## src/rtl/sc_env_rowgen.sv

```systemverilog
// rtl/sc_env_rowgen.sv - top-row generator for the 8x8 road environment shift-register bank
// Optional second obstacle per row: define SC_ENVROWGEN_DOUBLE_OBSTACLE_EN.
module sc_env_rowgen #(
    parameter int          TICK_DIV  = 25000000,
    parameter logic [7:0]  LFSR_SEED = 8'hA5,
    parameter int          GAP_ROWS  = 3
) (
    input  logic       SC_ENVROWGEN_CLOCK_50,
    input  logic       SC_ENVROWGEN_RESET_InLow,
    input  logic       SC_ENVROWGEN_start_InLow,
    input  logic [1:0] SC_ENVROWGEN_speed_InBUS,
    output logic       SC_ENVROWGEN_load_OutLow,
    output logic       SC_ENVROWGEN_clear_OutLow,
    output logic [7:0] SC_ENVROWGEN_data_OutBUS,
    output logic [7:0] SC_ENVROWGEN_rowcount_OutBUS
);

    localparam int CW = $clog2(TICK_DIV + 1);
    localparam int GW = (GAP_ROWS < 1) ? 1 : $clog2(GAP_ROWS + 1);

    typedef enum logic [1:0] {
        S_IDLE,
        S_CLEAR,
        S_RUN,
        S_PAUSE
    } state_t;

    state_t          state;
    state_t          state_next;
    logic [CW-1:0]   cnt;
    logic [GW-1:0]   gap;
    logic [7:0]      lfsr;
    logic [7:0]      lfsr_next;
    logic [31:0]     period;
    logic            active;
    logic            tick;
    logic            obstacle;
    logic [2:0]      pos_p;
    logic [7:0]      new_row;
`ifdef SC_ENVROWGEN_DOUBLE_OBSTACLE_EN
    logic [2:0]      pos_q;
`endif

    function automatic logic [2:0] mod6(input logic [2:0] v);
        return (v >= 3'd6) ? (v - 3'd6) : v;
    endfunction

    // Counting happens in RUN and on the PAUSE->RUN edge, so a pause of N
    // sampled-high cycles delays the next row by exactly N cycles.
    always_comb begin
        period    = 32'(TICK_DIV) >> SC_ENVROWGEN_speed_InBUS;
        active    = ((state == S_RUN) || (state == S_PAUSE)) && !SC_ENVROWGEN_start_InLow;
        tick      = active && (32'(cnt) >= (period - 32'd1));
        lfsr_next = {lfsr[6:0], lfsr[7] ^ lfsr[5] ^ lfsr[4] ^ lfsr[3]};
    end

    always_comb begin
        obstacle = (gap == '0) && lfsr[7];
        pos_p    = mod6(lfsr[2:0]);
        new_row  = 8'h81;
        if (obstacle) begin
            new_row = 8'h81 | (8'd2 << pos_p);
`ifdef SC_ENVROWGEN_DOUBLE_OBSTACLE_EN
            pos_q = mod6(lfsr[5:3]);
            if (lfsr[6]) begin
                new_row = new_row | (8'd2 << pos_q);
            end
`endif
        end
`ifdef SC_ENVROWGEN_DOUBLE_OBSTACLE_EN
        else begin
            pos_q = mod6(lfsr[5:3]);
        end
`endif
    end

    always_comb begin
        state_next = state;
        case (state)
            S_IDLE:  state_next = SC_ENVROWGEN_start_InLow ? S_IDLE : S_CLEAR;
            S_CLEAR: state_next = S_RUN;
            S_RUN,
            S_PAUSE: state_next = SC_ENVROWGEN_start_InLow ? S_PAUSE : S_RUN;
            default: state_next = S_IDLE;
        endcase
    end

    always_ff @(posedge SC_ENVROWGEN_CLOCK_50 or negedge SC_ENVROWGEN_RESET_InLow) begin
        if (!SC_ENVROWGEN_RESET_InLow) begin
            state <= S_IDLE;
        end else begin
            state <= state_next;
        end
    end

    // The clear cycle counts as the first tick cycle, so the first load lands
    // exactly one period after the clear strobe.
    always_ff @(posedge SC_ENVROWGEN_CLOCK_50 or negedge SC_ENVROWGEN_RESET_InLow) begin
        if (!SC_ENVROWGEN_RESET_InLow) begin
            cnt                          <= '0;
            gap                          <= '0;
            lfsr                         <= LFSR_SEED;
            SC_ENVROWGEN_load_OutLow     <= 1'b1;
            SC_ENVROWGEN_clear_OutLow    <= 1'b1;
            SC_ENVROWGEN_data_OutBUS     <= 8'h81;
            SC_ENVROWGEN_rowcount_OutBUS <= 8'd0;
        end else begin
            SC_ENVROWGEN_load_OutLow  <= !tick;
            SC_ENVROWGEN_clear_OutLow <= !(state_next == S_CLEAR);
            if (state == S_IDLE && !SC_ENVROWGEN_start_InLow) begin
                cnt                          <= '0;
                gap                          <= '0;
                lfsr                         <= LFSR_SEED;
                SC_ENVROWGEN_data_OutBUS     <= 8'h81;
                SC_ENVROWGEN_rowcount_OutBUS <= 8'd0;
            end else if (state == S_CLEAR) begin
                cnt <= CW'(1);
            end else if (active) begin
                if (tick) begin
                    cnt                          <= '0;
                    lfsr                         <= lfsr_next;
                    SC_ENVROWGEN_data_OutBUS     <= new_row;
                    SC_ENVROWGEN_rowcount_OutBUS <= SC_ENVROWGEN_rowcount_OutBUS + 8'd1;
                    if (obstacle) begin
                        gap <= GW'(GAP_ROWS);
                    end else if (gap != '0) begin
                        gap <= gap - GW'(1);
                    end
                end else begin
                    cnt <= cnt + CW'(1);
                end
            end
        end
    end

endmodule
```

## config.mk

```make
export PLATFORM = ihp-sg13g2
export DESIGN_NAME = sc_env_rowgen
export DESIGN_NICKNAME = d
export VERILOG_FILES = /design/src/rtl/sc_env_rowgen.sv
export SDC_FILE = /design/constraint.sdc
export NUM_CORES = 1
export LEC_CHECK = 0
export ABC_AREA = 0
export BUFFER_PORTS_ARGS = -buffer_cell sg13g2_buf_2
export CORE_ASPECT_RATIO = 0.8
export CORE_MARGIN = 20
export CORE_UTILIZATION = 54
export CTS_CLUSTER_SIZE = 4
export DETAILED_ROUTE_END_ITERATION = 10
export GPL_TIMING_DRIVEN = 0
export MAX_ROUTING_LAYER = Metal4
export PLACE_DENSITY_LB_ADDON = 0.25
export REMOVE_ABC_BUFFERS = 1
export SYNTH_ARGS = -nofsm -noshare
export SYNTH_HDL_FRONTEND = slang
export SYNTH_SLANG_ARGS = --single-unit
```

## constraint.sdc

```tcl
create_clock -name SC_ENVROWGEN_CLOCK_50 -period 1.5 [get_ports SC_ENVROWGEN_CLOCK_50]
set_clock_uncertainty 0.1 [all_clocks]
set_input_delay 0.3 -clock SC_ENVROWGEN_CLOCK_50 [delete_from_list [all_inputs] [get_ports SC_ENVROWGEN_CLOCK_50]]
set_output_delay 0.3 -clock SC_ENVROWGEN_CLOCK_50 [all_outputs]
set_load 0.02 [all_outputs]
```

==> summary.txt, run 1 <==
Outcome: finished, violations left
Failing checks: setup timing
TritonCTS clock tree: built
Dpl cells: 363
Die area: 19,700 µm²
First-pass GRT wire length: 16,100 µm
DRT iter0 DRCs: 207
Slowest cell on the critical path: or2_2
Post-synthesis cell type count: 33
CTS H-Tree Depth: 3
Final Instance Area: 6610 µm²
Sequential share of the synthesized area: 0.481
Final setup violation count: 49
Ant diodes: 0
Hold path endpoint: lfsr[7]$_DFFE_PN1P_
Layout overhead on the synthesized area: 22.3%
Clk Latency, worst-skew pair: 240 ps
Placer Congestion: 0.609
Tcrit/Tclk final: 1.17
Metal3 WL: 4490 µm
Data arrival, critical path: 1780 ps
Final setup TNS: -8470 ps
MaxCap Viol Count: 0
Critical-path cell list: buf_16, buf_16, buf_1, or2_1, nand4_1, nor2b_1, a221oi_1, o21ai_1, or2_2, buf_8, inv_8, buf_16, nand3_1, mux2_1
Worst Slack Setup Final: -256 ps
Number of well taps: 0
Finished Layout Cells: 419
Routed wire per std cell: 25.2 µm
Worst-margin pin slew: 298 ps
R2R setup slack: -230 ps
Core Area: 9260 µm²
Metal4 WL: 491 µm
Pleak: 219 nW
Tot GR Track Use: 0.0999
Cell repeated most along the worst path: buf_16
Slew Viols, Final: 0
DIE HEIGHT: 129 µm
CTS root buf: buf_4
Share of post-route cells with drive strength above 1: 0.208
Placed cell areas: 5540 µm²
Pwr Total: 0.00277 W
Worst r2r dst: SC_ENVROWGEN_rowcount_OutBUS[2]$_DFFE_PN0P_
Initial antenna violation count: 0
Max-fanout violation count: 0
Post-Syn Instances: 329
FF+latch count, synth: 53
Overall routed net length: 10,600 µm
HP Start: lfsr[6]$_DFFE_PN0P_
DRT Metal2 WL: 5580 µm
Post-detail-place hpwl: 6710 µm
Pin count of the biggest net entering global routing: 9
Clk pin slew, worst setup/hold paths: 60 ps
Num CTS Buffers: 9
Remaining Overflow, GRT: 0
Hold Crit Depth: 1
Crit start category: primary input
Vias: 2,692
Setup CP Type: primary input to flop
Endpoints failing hold: 0
Number of global-route vias before repair: 2,595
Synth warn: 1
DRC viols: 0
Reg2reg path depth: 12
Worst path max stage delay: 190 ps
Hold WC Path Type: flop to flop
I/O Buffers: 20
Post-route ant nets: 0
Cell Pwr Density: 419 nW/µm²
Maximum VDD drop: 0.00298 V
Final layout net count: 423
Fill count: 389
FP Rows: 22
CP required: 1520 ps
Post-CTS Hold Fix Bufs: 0
Reg2reg start: cnt[0]$_DFFE_PN0P_
Die Wd: 152 µm
I/O pins: 23
Mapped Area: 5400 µm²
CP Max Fanout: 6
Vias/cell: 6.42
Syn_area_per_cell: 16.4 µm²
Setup crit end kind: flop
Deepest clock path buffer count: 2
DR pass1 iterations: 4
Clock sinks: 53
Max-slew headroom: 0.881
Period minus WS final: 1760 ps
RSZ-0062 raised after global routing: yes
Max Freq: 0.570 GHz
Starting Density: 0.583
## registers in the layout, indices dropped and copies added (netlist names)
| signal | flops |
|---|---|
| cnt | 25 |
| SC_ENVROWGEN_rowcount_OutBUS | 8 |
| lfsr | 8 |
| SC_ENVROWGEN_data_OutBUS | 6 |
| gap | 2 |
| state | 2 |
| SC_ENVROWGEN_clear_OutLow | 1 |
| SC_ENVROWGEN_load_OutLow | 1 |
## worst max path at each step
stage	from	cells past startpoint	to	slack, ps
after detailed placement	SC_ENVROWGEN_speed_InBUS[0]	15	SC_ENVROWGEN_rowcount_OutBUS[2]$_DFFE_PN0P_	-1300
after floorplan	SC_ENVROWGEN_speed_InBUS[1]	8	cnt[23]$_DFFE_PN0P_	-510
after global routing	cnt[2]$_DFFE_PN0P_	12	cnt[6]$_DFFE_PN0P_	-360
after global placement	SC_ENVROWGEN_speed_InBUS[1]	9	cnt[5]$_DFFE_PN0P_	-1090
after CTS	SC_ENVROWGEN_speed_InBUS[1]	13	cnt[5]$_DFFE_PN0P_	-170
final	SC_ENVROWGEN_speed_InBUS[1]	14	SC_ENVROWGEN_rowcount_OutBUS[2]$_DFFE_PN0P_	-260
## layout by cell type (no fill, tap or decap), types with 10 or more instances in the layout
cell      Yosys  layout
buf_4         4      11
nand3_1      32      32
buf_2         3      23
nor2_1       33      27
o21ai_1      33      33
inv_1        20      23
xnor2_1      10      10
buf_8         2      14
dfrbpq_1     53      45
nand2_1      24      22
xor2_1       12      12
buf_1         5      47
a21o_1       13      13
## cell type report
cell class	count	area (µm²)	share of cell area
sequential	53	2610	0.395
multi-input combinational	238	2480	0.376
timing repair buffer	93	1230	0.186
clock buffer	9	131	0.0198
inverter	21	127	0.0192
clock inverter	3	16.3	0.00247
tie	2	14.5	0.00220
## metal layers
layer	share of wire	track usage	vias up
Metal5	0	-	-
Metal4	0.047	0.000982	0
Metal3	0.43	0.107	109
Metal2	0.53	0.189	1238
Metal1	-	-	1345
## per-stage QoR
step | utilization | setup slack, ps | hold slack, ps
floorplan | - | -513 | 158
global placement | 0.576 | -1090 | 159
detailed placement | 0.599 | -1300 | 174
CTS | 0.687 | -171 | 169
global route | 0.714 | -365 | 182
finish | 0.714 | -256 | 164
## Yosys cell counts (all sizes together)
| cell | n | area, µm² |
|---|---|---|
| a22oi | 4 | 43.4 |
| nor2b | 8 | 72.6 |
| and4 | 5 | 72.6 |
| nand3 | 32 | 290 |
| nand2 | 24 | 174 |
| inv | 21 | 127 |
| nand4 | 7 | 76.2 |
| buf | 16 | 259 |
| and3 | 4 | 50.8 |
| a21oi | 7 | 63.5 |
| tiehi | 1 | 7.26 |
| nor2 | 33 | 240 |
| nor3 | 11 | 136 |
| nand3b | 1 | 12.7 |
| xor2 | 12 | 174 |
| a221oi | 4 | 58.1 |
| a21o | 13 | 165 |
| dfrbpq | 53 | 2600 |
| o21ai | 33 | 299 |
| nand2b | 8 | 72.6 |
| or2 | 4 | 36.3 |
| and2 | 8 | 72.6 |
| nor4 | 4 | 54.4 |
| xnor2 | 10 | 145 |
| or3 | 1 | 12.7 |
| mux2 | 5 | 90.7 |
## cells by family (layout without fill, tap and decap cells)
logic type,count (synthesis),count (layout),share of synthesized area
other cells,1,2,0.00134
flops,53,53,0.481
mux,5,5,0.0168
simple gates,150,150,0.254
xor+xnor,22,22,0.0591
compound gates,61,61,0.116
buf+inv,37,126,0.0715
## what timing repair did
action / 4_1_cts / 5_1_grt
setup endpoints to repair: 50 / 50
gates resized for setup: 65 / 26
pin swaps: 21 / 12
setup buffers: 40 / 10
hold endpoints to repair: 0 / 0
## worst max-delay path, delay by kind of cell
kind | cells | cell delay [ps]
AND/OR/NAND/NOR | 5 | 640
multiplexers | 1 | 160
buffers and inverters | 6 | 380
AO/OA/AOI/OAI | 2 | 300
## power breakdown
part           switching, W  internal (W)  total (W)
Sequential        0.0000340       0.00197    0.00200
Clock              0.000304      0.000227   0.000532
Combinational      0.000131      0.000107   0.000238
Total              0.000469       0.00230    0.00277
(Power assumes the default switching activity.)
==> run 2: changes to the inputs <==
- ABC_AREA: 0 -> 1
==> summary.txt, run 2 <==
Share of post-route cells with drive strength above 1: 0.258 (+0.0499)
Failing checks: setup timing
Slowest cell on the critical path: dfrbpq_2
Post-Syn Instances: 367 (+12%)
Most common cell after layout, fill and taps aside: buf_1
Synth top area share: 0.491 (+0.0104)
Clock sinks: 53 (unchanged)
Post-CTS Hold Fix Bufs: 0 (unchanged)
Fill count: 430 (+11%)
Vias: 2,756 (+2.4%)
Routed wire per std cell: 23.0 µm (-8.9%)
Metal4 WL: 691 µm (+41%)
Crit-path leading delay family: simple AND/OR/NAND/NOR gates
Setup CP Type: flop to flop
Clk pin slew, worst setup/hold paths: 50 ps (about the same)
I/O pins: 23 (unchanged)
CTS root buf: buf_4
Max-slew headroom: 0.900 (+0.0193)
Buf/Inv on CP: 2 (-4)
Post-synthesis cell type count: 28 (-15%)
DRC viols: 0 (unchanged)
RSZ-0062 raised after global routing: yes
Number of global-route vias before repair: 2,748 (+5.9%)
Cell Pwr Density: 593 nW/µm² (+41%)
Slew Viols, Final: 0 (unchanged)
Deepest clock path buffer count: 2 (unchanged)
Top reg by flops: cnt
Top_reg_cell synth: dfrbpq_1
Regs by FF count: cnt (25), SC_ENVROWGEN_rowcount_OutBUS (8), lfsr (8)
TritonCTS clock tree: built
Worst setup path start: cnt[0]$_DFFE_PN0P_
Mapped Area: 5290 µm² (-2.1%)
FP Rows: 22 (unchanged)
Metal3 WL: 4570 µm (+1.7%)
DRT Metal2 WL: 5350 µm (-4.0%)
Clk Latency, worst-skew pair: 240 ps (about the same)
Post-synth top area cell: dfrbpq_1
Worst Slack Setup Final: -287 ps (-30.9 ps)
Sequential share of the synthesized area: 0.491 (+0.0104)
Data arrival, critical path: 1810 ps (+30 ps)
Cell repeated most along the worst path: nor2_2
Final setup violation count: 49 (unchanged)
Syn_area_per_cell: 14.4 µm² (-12%)
DRT iter0 DRCs: 198 (-4.3%)
Top cells by count, synth: nand2_1, inv_1, dfrbpq_1
Ant diodes: 0 (unchanged)
Overall routed net length: 10,600 µm (+0.50%)
Remaining Overflow, GRT: 0 (unchanged)
FF+latch count, synth: 53 (unchanged)
Pin count of the biggest net entering global routing: 9 (unchanged)
Setup crit end kind: flop
DIE HEIGHT: 129 µm (-0.73%)
DR pass1 iterations: 4 (unchanged)
Post-detail-place hpwl: 6860 µm (+2.4%)
Period minus WS final: 1790 ps (+30.9 ps)
Tcrit/Tclk final: 1.19 (+0.0206)
I/O Buffers: 20 (unchanged)
Tot GR Track Use: 0.107 (+0.00702)
Placer Congestion: 0.579 (-4.9%)
Pwr Total: 0.00389 W (+41%)
Die Wd: 151 µm (-0.78%)
Crit start category: flop
CTS H-Tree Depth: 3 (unchanged)
CP required: 1530 ps (about the same)
Die area: 19,400 µm² (-1.5%)
Largest register FFs: 25 (unchanged)
Largest cells by area after synthesis: dfrbpq_1, nand2_1, xnor2_1, inv_1, o21ai_1
Number of well taps: 0 (unchanged)
Worst-margin pin slew: 250 ps (-48.3 ps)
Reg2reg start: cnt[0]$_DFFE_PN0P_
Post-route ant nets: 0 (unchanged)
First-pass GRT wire length: 16,900 µm (+4.7%)
Count leader, synth: nand2_1
Outcome: finished, violations left
Core Area: 9180 µm² (-0.86%)
Pleak: 206 nW (-6.0%)
Max-fanout violation count: 0 (unchanged)
CP Max Fanout: 4 (-2)
Vias/cell: 5.97 (-7.2%)
MaxCap Viol Count: 0 (unchanged)
Hold WC Path Type: primary input to flop
Layout overhead on the synthesized area: 24.1%
Max Freq: 0.560 GHz (-1.7%)
Util after Layout: 0.715 (+0.00146)
Most frequent cells in the layout: buf_1, inv_1, dfrbpq_1, nand2_1, o21ai_1
Initial antenna violation count: 0 (unchanged)
Maximum VDD drop: 0.00825 V (+180%)
Num CTS Buffers: 9 (unchanged)
Critical-path cell list: nand2_2, nor2_2, nand2_2, nor2_2, nand3_1, nor4_2, buf_1, nand2_2, nor2_2, nand4_1, buf_4, nor2_2, xnor2_1, and2_1
Synth warn: 1 (unchanged)
Endpoints failing hold: 0 (unchanged)
Worst path max stage delay: 200 ps (about the same)
Final layout net count: 466 (+10%)
HP Start: SC_ENVROWGEN_start_InLow
Starting Density: 0.576 (-0.00738)
run 2: routing by layer:
layer / GRT usage / vias up / share of wire
Metal5: - / - / 0
Metal4: 0.000729 / 0 / 0.065
Metal3: 0.124 / 125 / 0.43
Metal2: 0.190 / 1225 / 0.50
Metal1: - / 1406 / -
run 2: cell type report:
cell class | instances | area (µm²) | share of cell area
Clock buffer | 9 | 131 | 0.0199
Clock inverter | 3 | 16.3 | 0.00249
Inverter | 56 | 323 | 0.0492
Multi-Input combinational cell | 246 | 2470 | 0.377
Sequential cell | 53 | 2610 | 0.398
Tie cell | 2 | 14.5 | 0.00221
Timing Repair Buffer | 93 | 996 | 0.152
run 2: cells by family after synthesis:
group	synth area share
AO/OA/AOI/OAI	0.0940
other	0.00137
buffers and inverters	0.0779
AND/OR/NAND/NOR	0.270
flip-flops	0.491
XOR/XNOR	0.0659
run 2: what timing repair did:
| item | 4_1_cts | 5_1_grt |
|---|---|---|
| pin swaps | 12 | 22 |
| setup buffers | 47 | 11 |
| resized for setup | 83 | 20 |
| endpoints found under the setup margin | 50 | 50 |
run 2: final timing paths:
check / slack (ps) / endpoint / cells past startpoint
setup / recovery: -290 / cnt[15]$_DFFE_PN0P_ / 14
hold / removal: 190 / cnt[0]$_DFFE_PN0P_ / 3
setup reg to reg: -290 / cnt[15]$_DFFE_PN0P_ / 14
hold reg to reg: 200 / SC_ENVROWGEN_rowcount_OutBUS[5]$_DFFE_PN0P_ / 2
max in group asynchronous: 540 / SC_ENVROWGEN_clear_OutLow$_DFF_PN1_ / 4
min in group asynchronous: 330 / cnt[5]$_DFFE_PN0P_ / 2
run 2: report_power, final:
part | internal (W) | total [W] | switching (W)
clock network | 0.000227 | 0.000524 | 0.000297
registers | 0.00233 | 0.00248 | 0.000149
logic | 0.000404 | 0.000891 | 0.000487
run 2: tightest hold or removal path: stages:
cell	delay, ps
buf_2	80
a21oi_1	80
o21ai_1	40
run 2: per-stage QoR:
step | setup TNS (ps) | cell area [µm²] | setup slack [ps] | cells | hold WS (ps)
5_1_grt | -14950 | 6560 | -427 | 462 | 178
4_1_cts | -3270 | 6410 | -141 | 455 | 183
2_1_floorplan | -8090 | 5190 | -323 | 357 | 180
3_3_place_gp | -32420 | 5370 | -945 | 377 | 183
3_5_place_dp | -30820 | 5550 | -855 | 402 | 185
6_report | -9050 | 6560 | -287 | 462 | 195
==> run 3: changes to the inputs <==
- SLEW_MARGIN: not set -> 25
- clock period: 1.5 -> 1.59 ns (I/O delays scaled with it)
==> summary.txt, run 3 (synthesis gave the netlist of run 2 again) <==
CP Max Fanout: 8 (+4)
Vias/cell: 5.90 (-1.1%)
Pin count of the biggest net entering global routing: 9 (unchanged)
Outcome: finished, violations left
Setup crit end kind: flop
Most frequent cells in the layout: inv_1, buf_1, dfrbpq_1, nand2_1, o21ai_1
Max Freq: 0.579 GHz (+3.5%)
Pleak: 209 nW (+1.4%)
Starting Density: 0.576 (unchanged)
Share of post-route cells with drive strength above 1: 0.233 (-0.0245)
Initial antenna violation count: 0 (unchanged)
Layout overhead on the synthesized area: 20.7%
DRT iter0 DRCs: 192 (-3.0%)
Post-route ant nets: 0 (unchanged)
Vias: 2,709 (-1.7%)
Cell Pwr Density: 568 nW/µm² (-4.2%)
Setup CP Type: flop to flop
Overall routed net length: 10,300 µm (-3.1%)
Period minus WS final: 1730 ps (-59.8 ps)
Endpoints failing hold: 0 (unchanged)
TritonCTS clock tree: built
Die Wd: 151 µm (unchanged)
RSZ-0062 raised after global routing: yes
Tot GR Track Use: 0.105 (-0.00235)
Clk pin slew, worst setup/hold paths: 50 ps (about the same)
Core Area: 9180 µm² (unchanged)
Top reg by flops: cnt
Placer Congestion: 0.579 (unchanged)
Fill count: 462 (+7.4%)
DRC viols: 0 (unchanged)
CP required: 1610 ps (+80 ps)
Number of global-route vias before repair: 2,700 (-1.7%)
Most common cell after layout, fill and taps aside: inv_1
Final Instance Area: 6380 µm² (-2.8%)
Post-detail-place hpwl: 6860 µm (unchanged)
Worst Slack Setup Final: -137 ps (+150 ps)
Util after Layout: 0.695 (-0.0198)
First-pass GRT wire length: 16,600 µm (-1.9%)
Remaining Overflow, GRT: 0 (unchanged)
Failing checks: setup timing
Worst-margin pin slew: 269 ps (+19.9 ps)
Largest register FFs: 25 (unchanged)
CTS root buf: buf_4
Max-fanout violation count: 0 (unchanged)
I/O pins: 23 (unchanged)
Num CTS Buffers: 9 (unchanged)
FP Rows: 22 (unchanged)
Final layout net count: 463 (-0.64%)
CTS H-Tree Depth: 3 (unchanged)
Placed cell areas: 5550 µm² (unchanged)
I/O Buffers: 20 (unchanged)
Data arrival, critical path: 1740 ps (-70 ps)
Deepest clock path buffer count: 2 (unchanged)
MaxCap Viol Count: 0 (unchanged)
DR pass1 iterations: 5 (+1)
Max-slew headroom: 0.893 (-0.00793)
Final setup violation count: 38 (-22%)
Number of well taps: 0 (unchanged)
Crit start category: flop
Final setup TNS: -3450 ps (+5610 ps)
Ant diodes: 0 (unchanged)
Clock sinks: 53 (unchanged)
DIE HEIGHT: 129 µm (unchanged)
Clk Latency, worst-skew pair: 240 ps (about the same)
Tcrit/Tclk final: 1.09 (-0.105)
Hold WC Path Type: flop to flop
Slew Viols, Final: 0 (unchanged)
Regs by FF count: cnt (25), SC_ENVROWGEN_rowcount_OutBUS (8), lfsr (8)
Routed wire per std cell: 22.4 µm (-2.5%)
Die area: 19,400 µm² (unchanged)
Maximum VDD drop: 0.00628 V (-24%)
R2R setup slack: -140 ps (+150 ps)
==> run 3: final timing paths <==
check	startpoint	end	cells past startpoint
max	cnt[1]$_DFFE_PN0P_	lfsr[4]$_DFFE_PN0P_	21
min	SC_ENVROWGEN_data_OutBUS[5]$_DFFE_PN0P_	SC_ENVROWGEN_data_OutBUS[5]$_DFFE_PN0P_	2
max reg2reg	cnt[1]$_DFFE_PN0P_	lfsr[4]$_DFFE_PN0P_	21
min reg2reg	SC_ENVROWGEN_data_OutBUS[5]$_DFFE_PN0P_	SC_ENVROWGEN_data_OutBUS[5]$_DFFE_PN0P_	2
max in group asynchronous	SC_ENVROWGEN_RESET_InLow	state[0]$_DFF_PN0_	4
min in group asynchronous	SC_ENVROWGEN_RESET_InLow	cnt[22]$_DFFE_PN0P_	2
==> run 3: worst max-delay path, stage by stage (launching register included) <==
cell and delay [ps]:
dfrbpq_2 200, nand2_2 60, nor2_2 80, nand2_2 80, buf_1 90, nand2_2 40, nand2_2 50, nand2_2 40
nand2_2 40, nand2_2 30, nand2_2 50, nand2_2 40, nand2_2 40, nand2_2 40, nand2_2 50, nand2_2 40
nand2_2 80, buf_8 100, nand2_2 60, buf_8 110, buf_4 110, o21ai_1 60
==> run 3: per-stage QoR <==
| stage | cells | total power, W | hold WS, ps | setup WS [ps] |
|---|---|---|---|---|
| global placement | 377 | 0.00296 | 183 | -873 |
| CTS | 456 | 0.00360 | 201 | -60.9 |
| global route | 459 | 0.00379 | 196 | -268 |
| detailed placement | 402 | 0.00300 | 185 | -783 |
| finish | 459 | 0.00363 | 202 | -137 |
| floorplan | 357 | 0.00279 | 180 | -251 |
==> run 3: what timing repair did <==
action,CTS,global route
hold buffers,0,0
setup buffers,45,12
resized for setup,58,24
gates cloned,0,0
hold endpoints to repair,0,0
setup endpoints to repair,47,49
pin swaps,9,18
==> run 3: power by group <==
group | internal (W) | switching (W)
Sequential | 0.00220 | 0.000139
Clock | 0.000214 | 0.000281
Combinational | 0.000362 | 0.000434
Total | 0.00278 | 0.000853
==> run 3: metal layers <==
| metal | global-route usage | routed length, µm | vias up |
|---|---|---|---|
| Metal1 | - | - | 1402 |
| Metal2 | 0.185 | 5190 | 1202 |
| Metal3 | 0.123 | 4540 | 105 |
| Metal4 | 0 | 553 | 0 |
| Metal5 | - | 0 | - |
==> run 3: layout make-up <==
| class | count | area, µm² | share of cell area |
|---|---|---|---|
| multi-input combinational | 246 | 2410 | 0.378 |
| clock buffer | 9 | 131 | 0.0205 |
| tie | 2 | 14.5 | 0.00227 |
| sequential | 53 | 2610 | 0.409 |
| inverter | 56 | 319 | 0.0500 |
| timing repair buffer | 90 | 882 | 0.138 |
| clock inverter | 3 | 16.3 | 0.00256 |
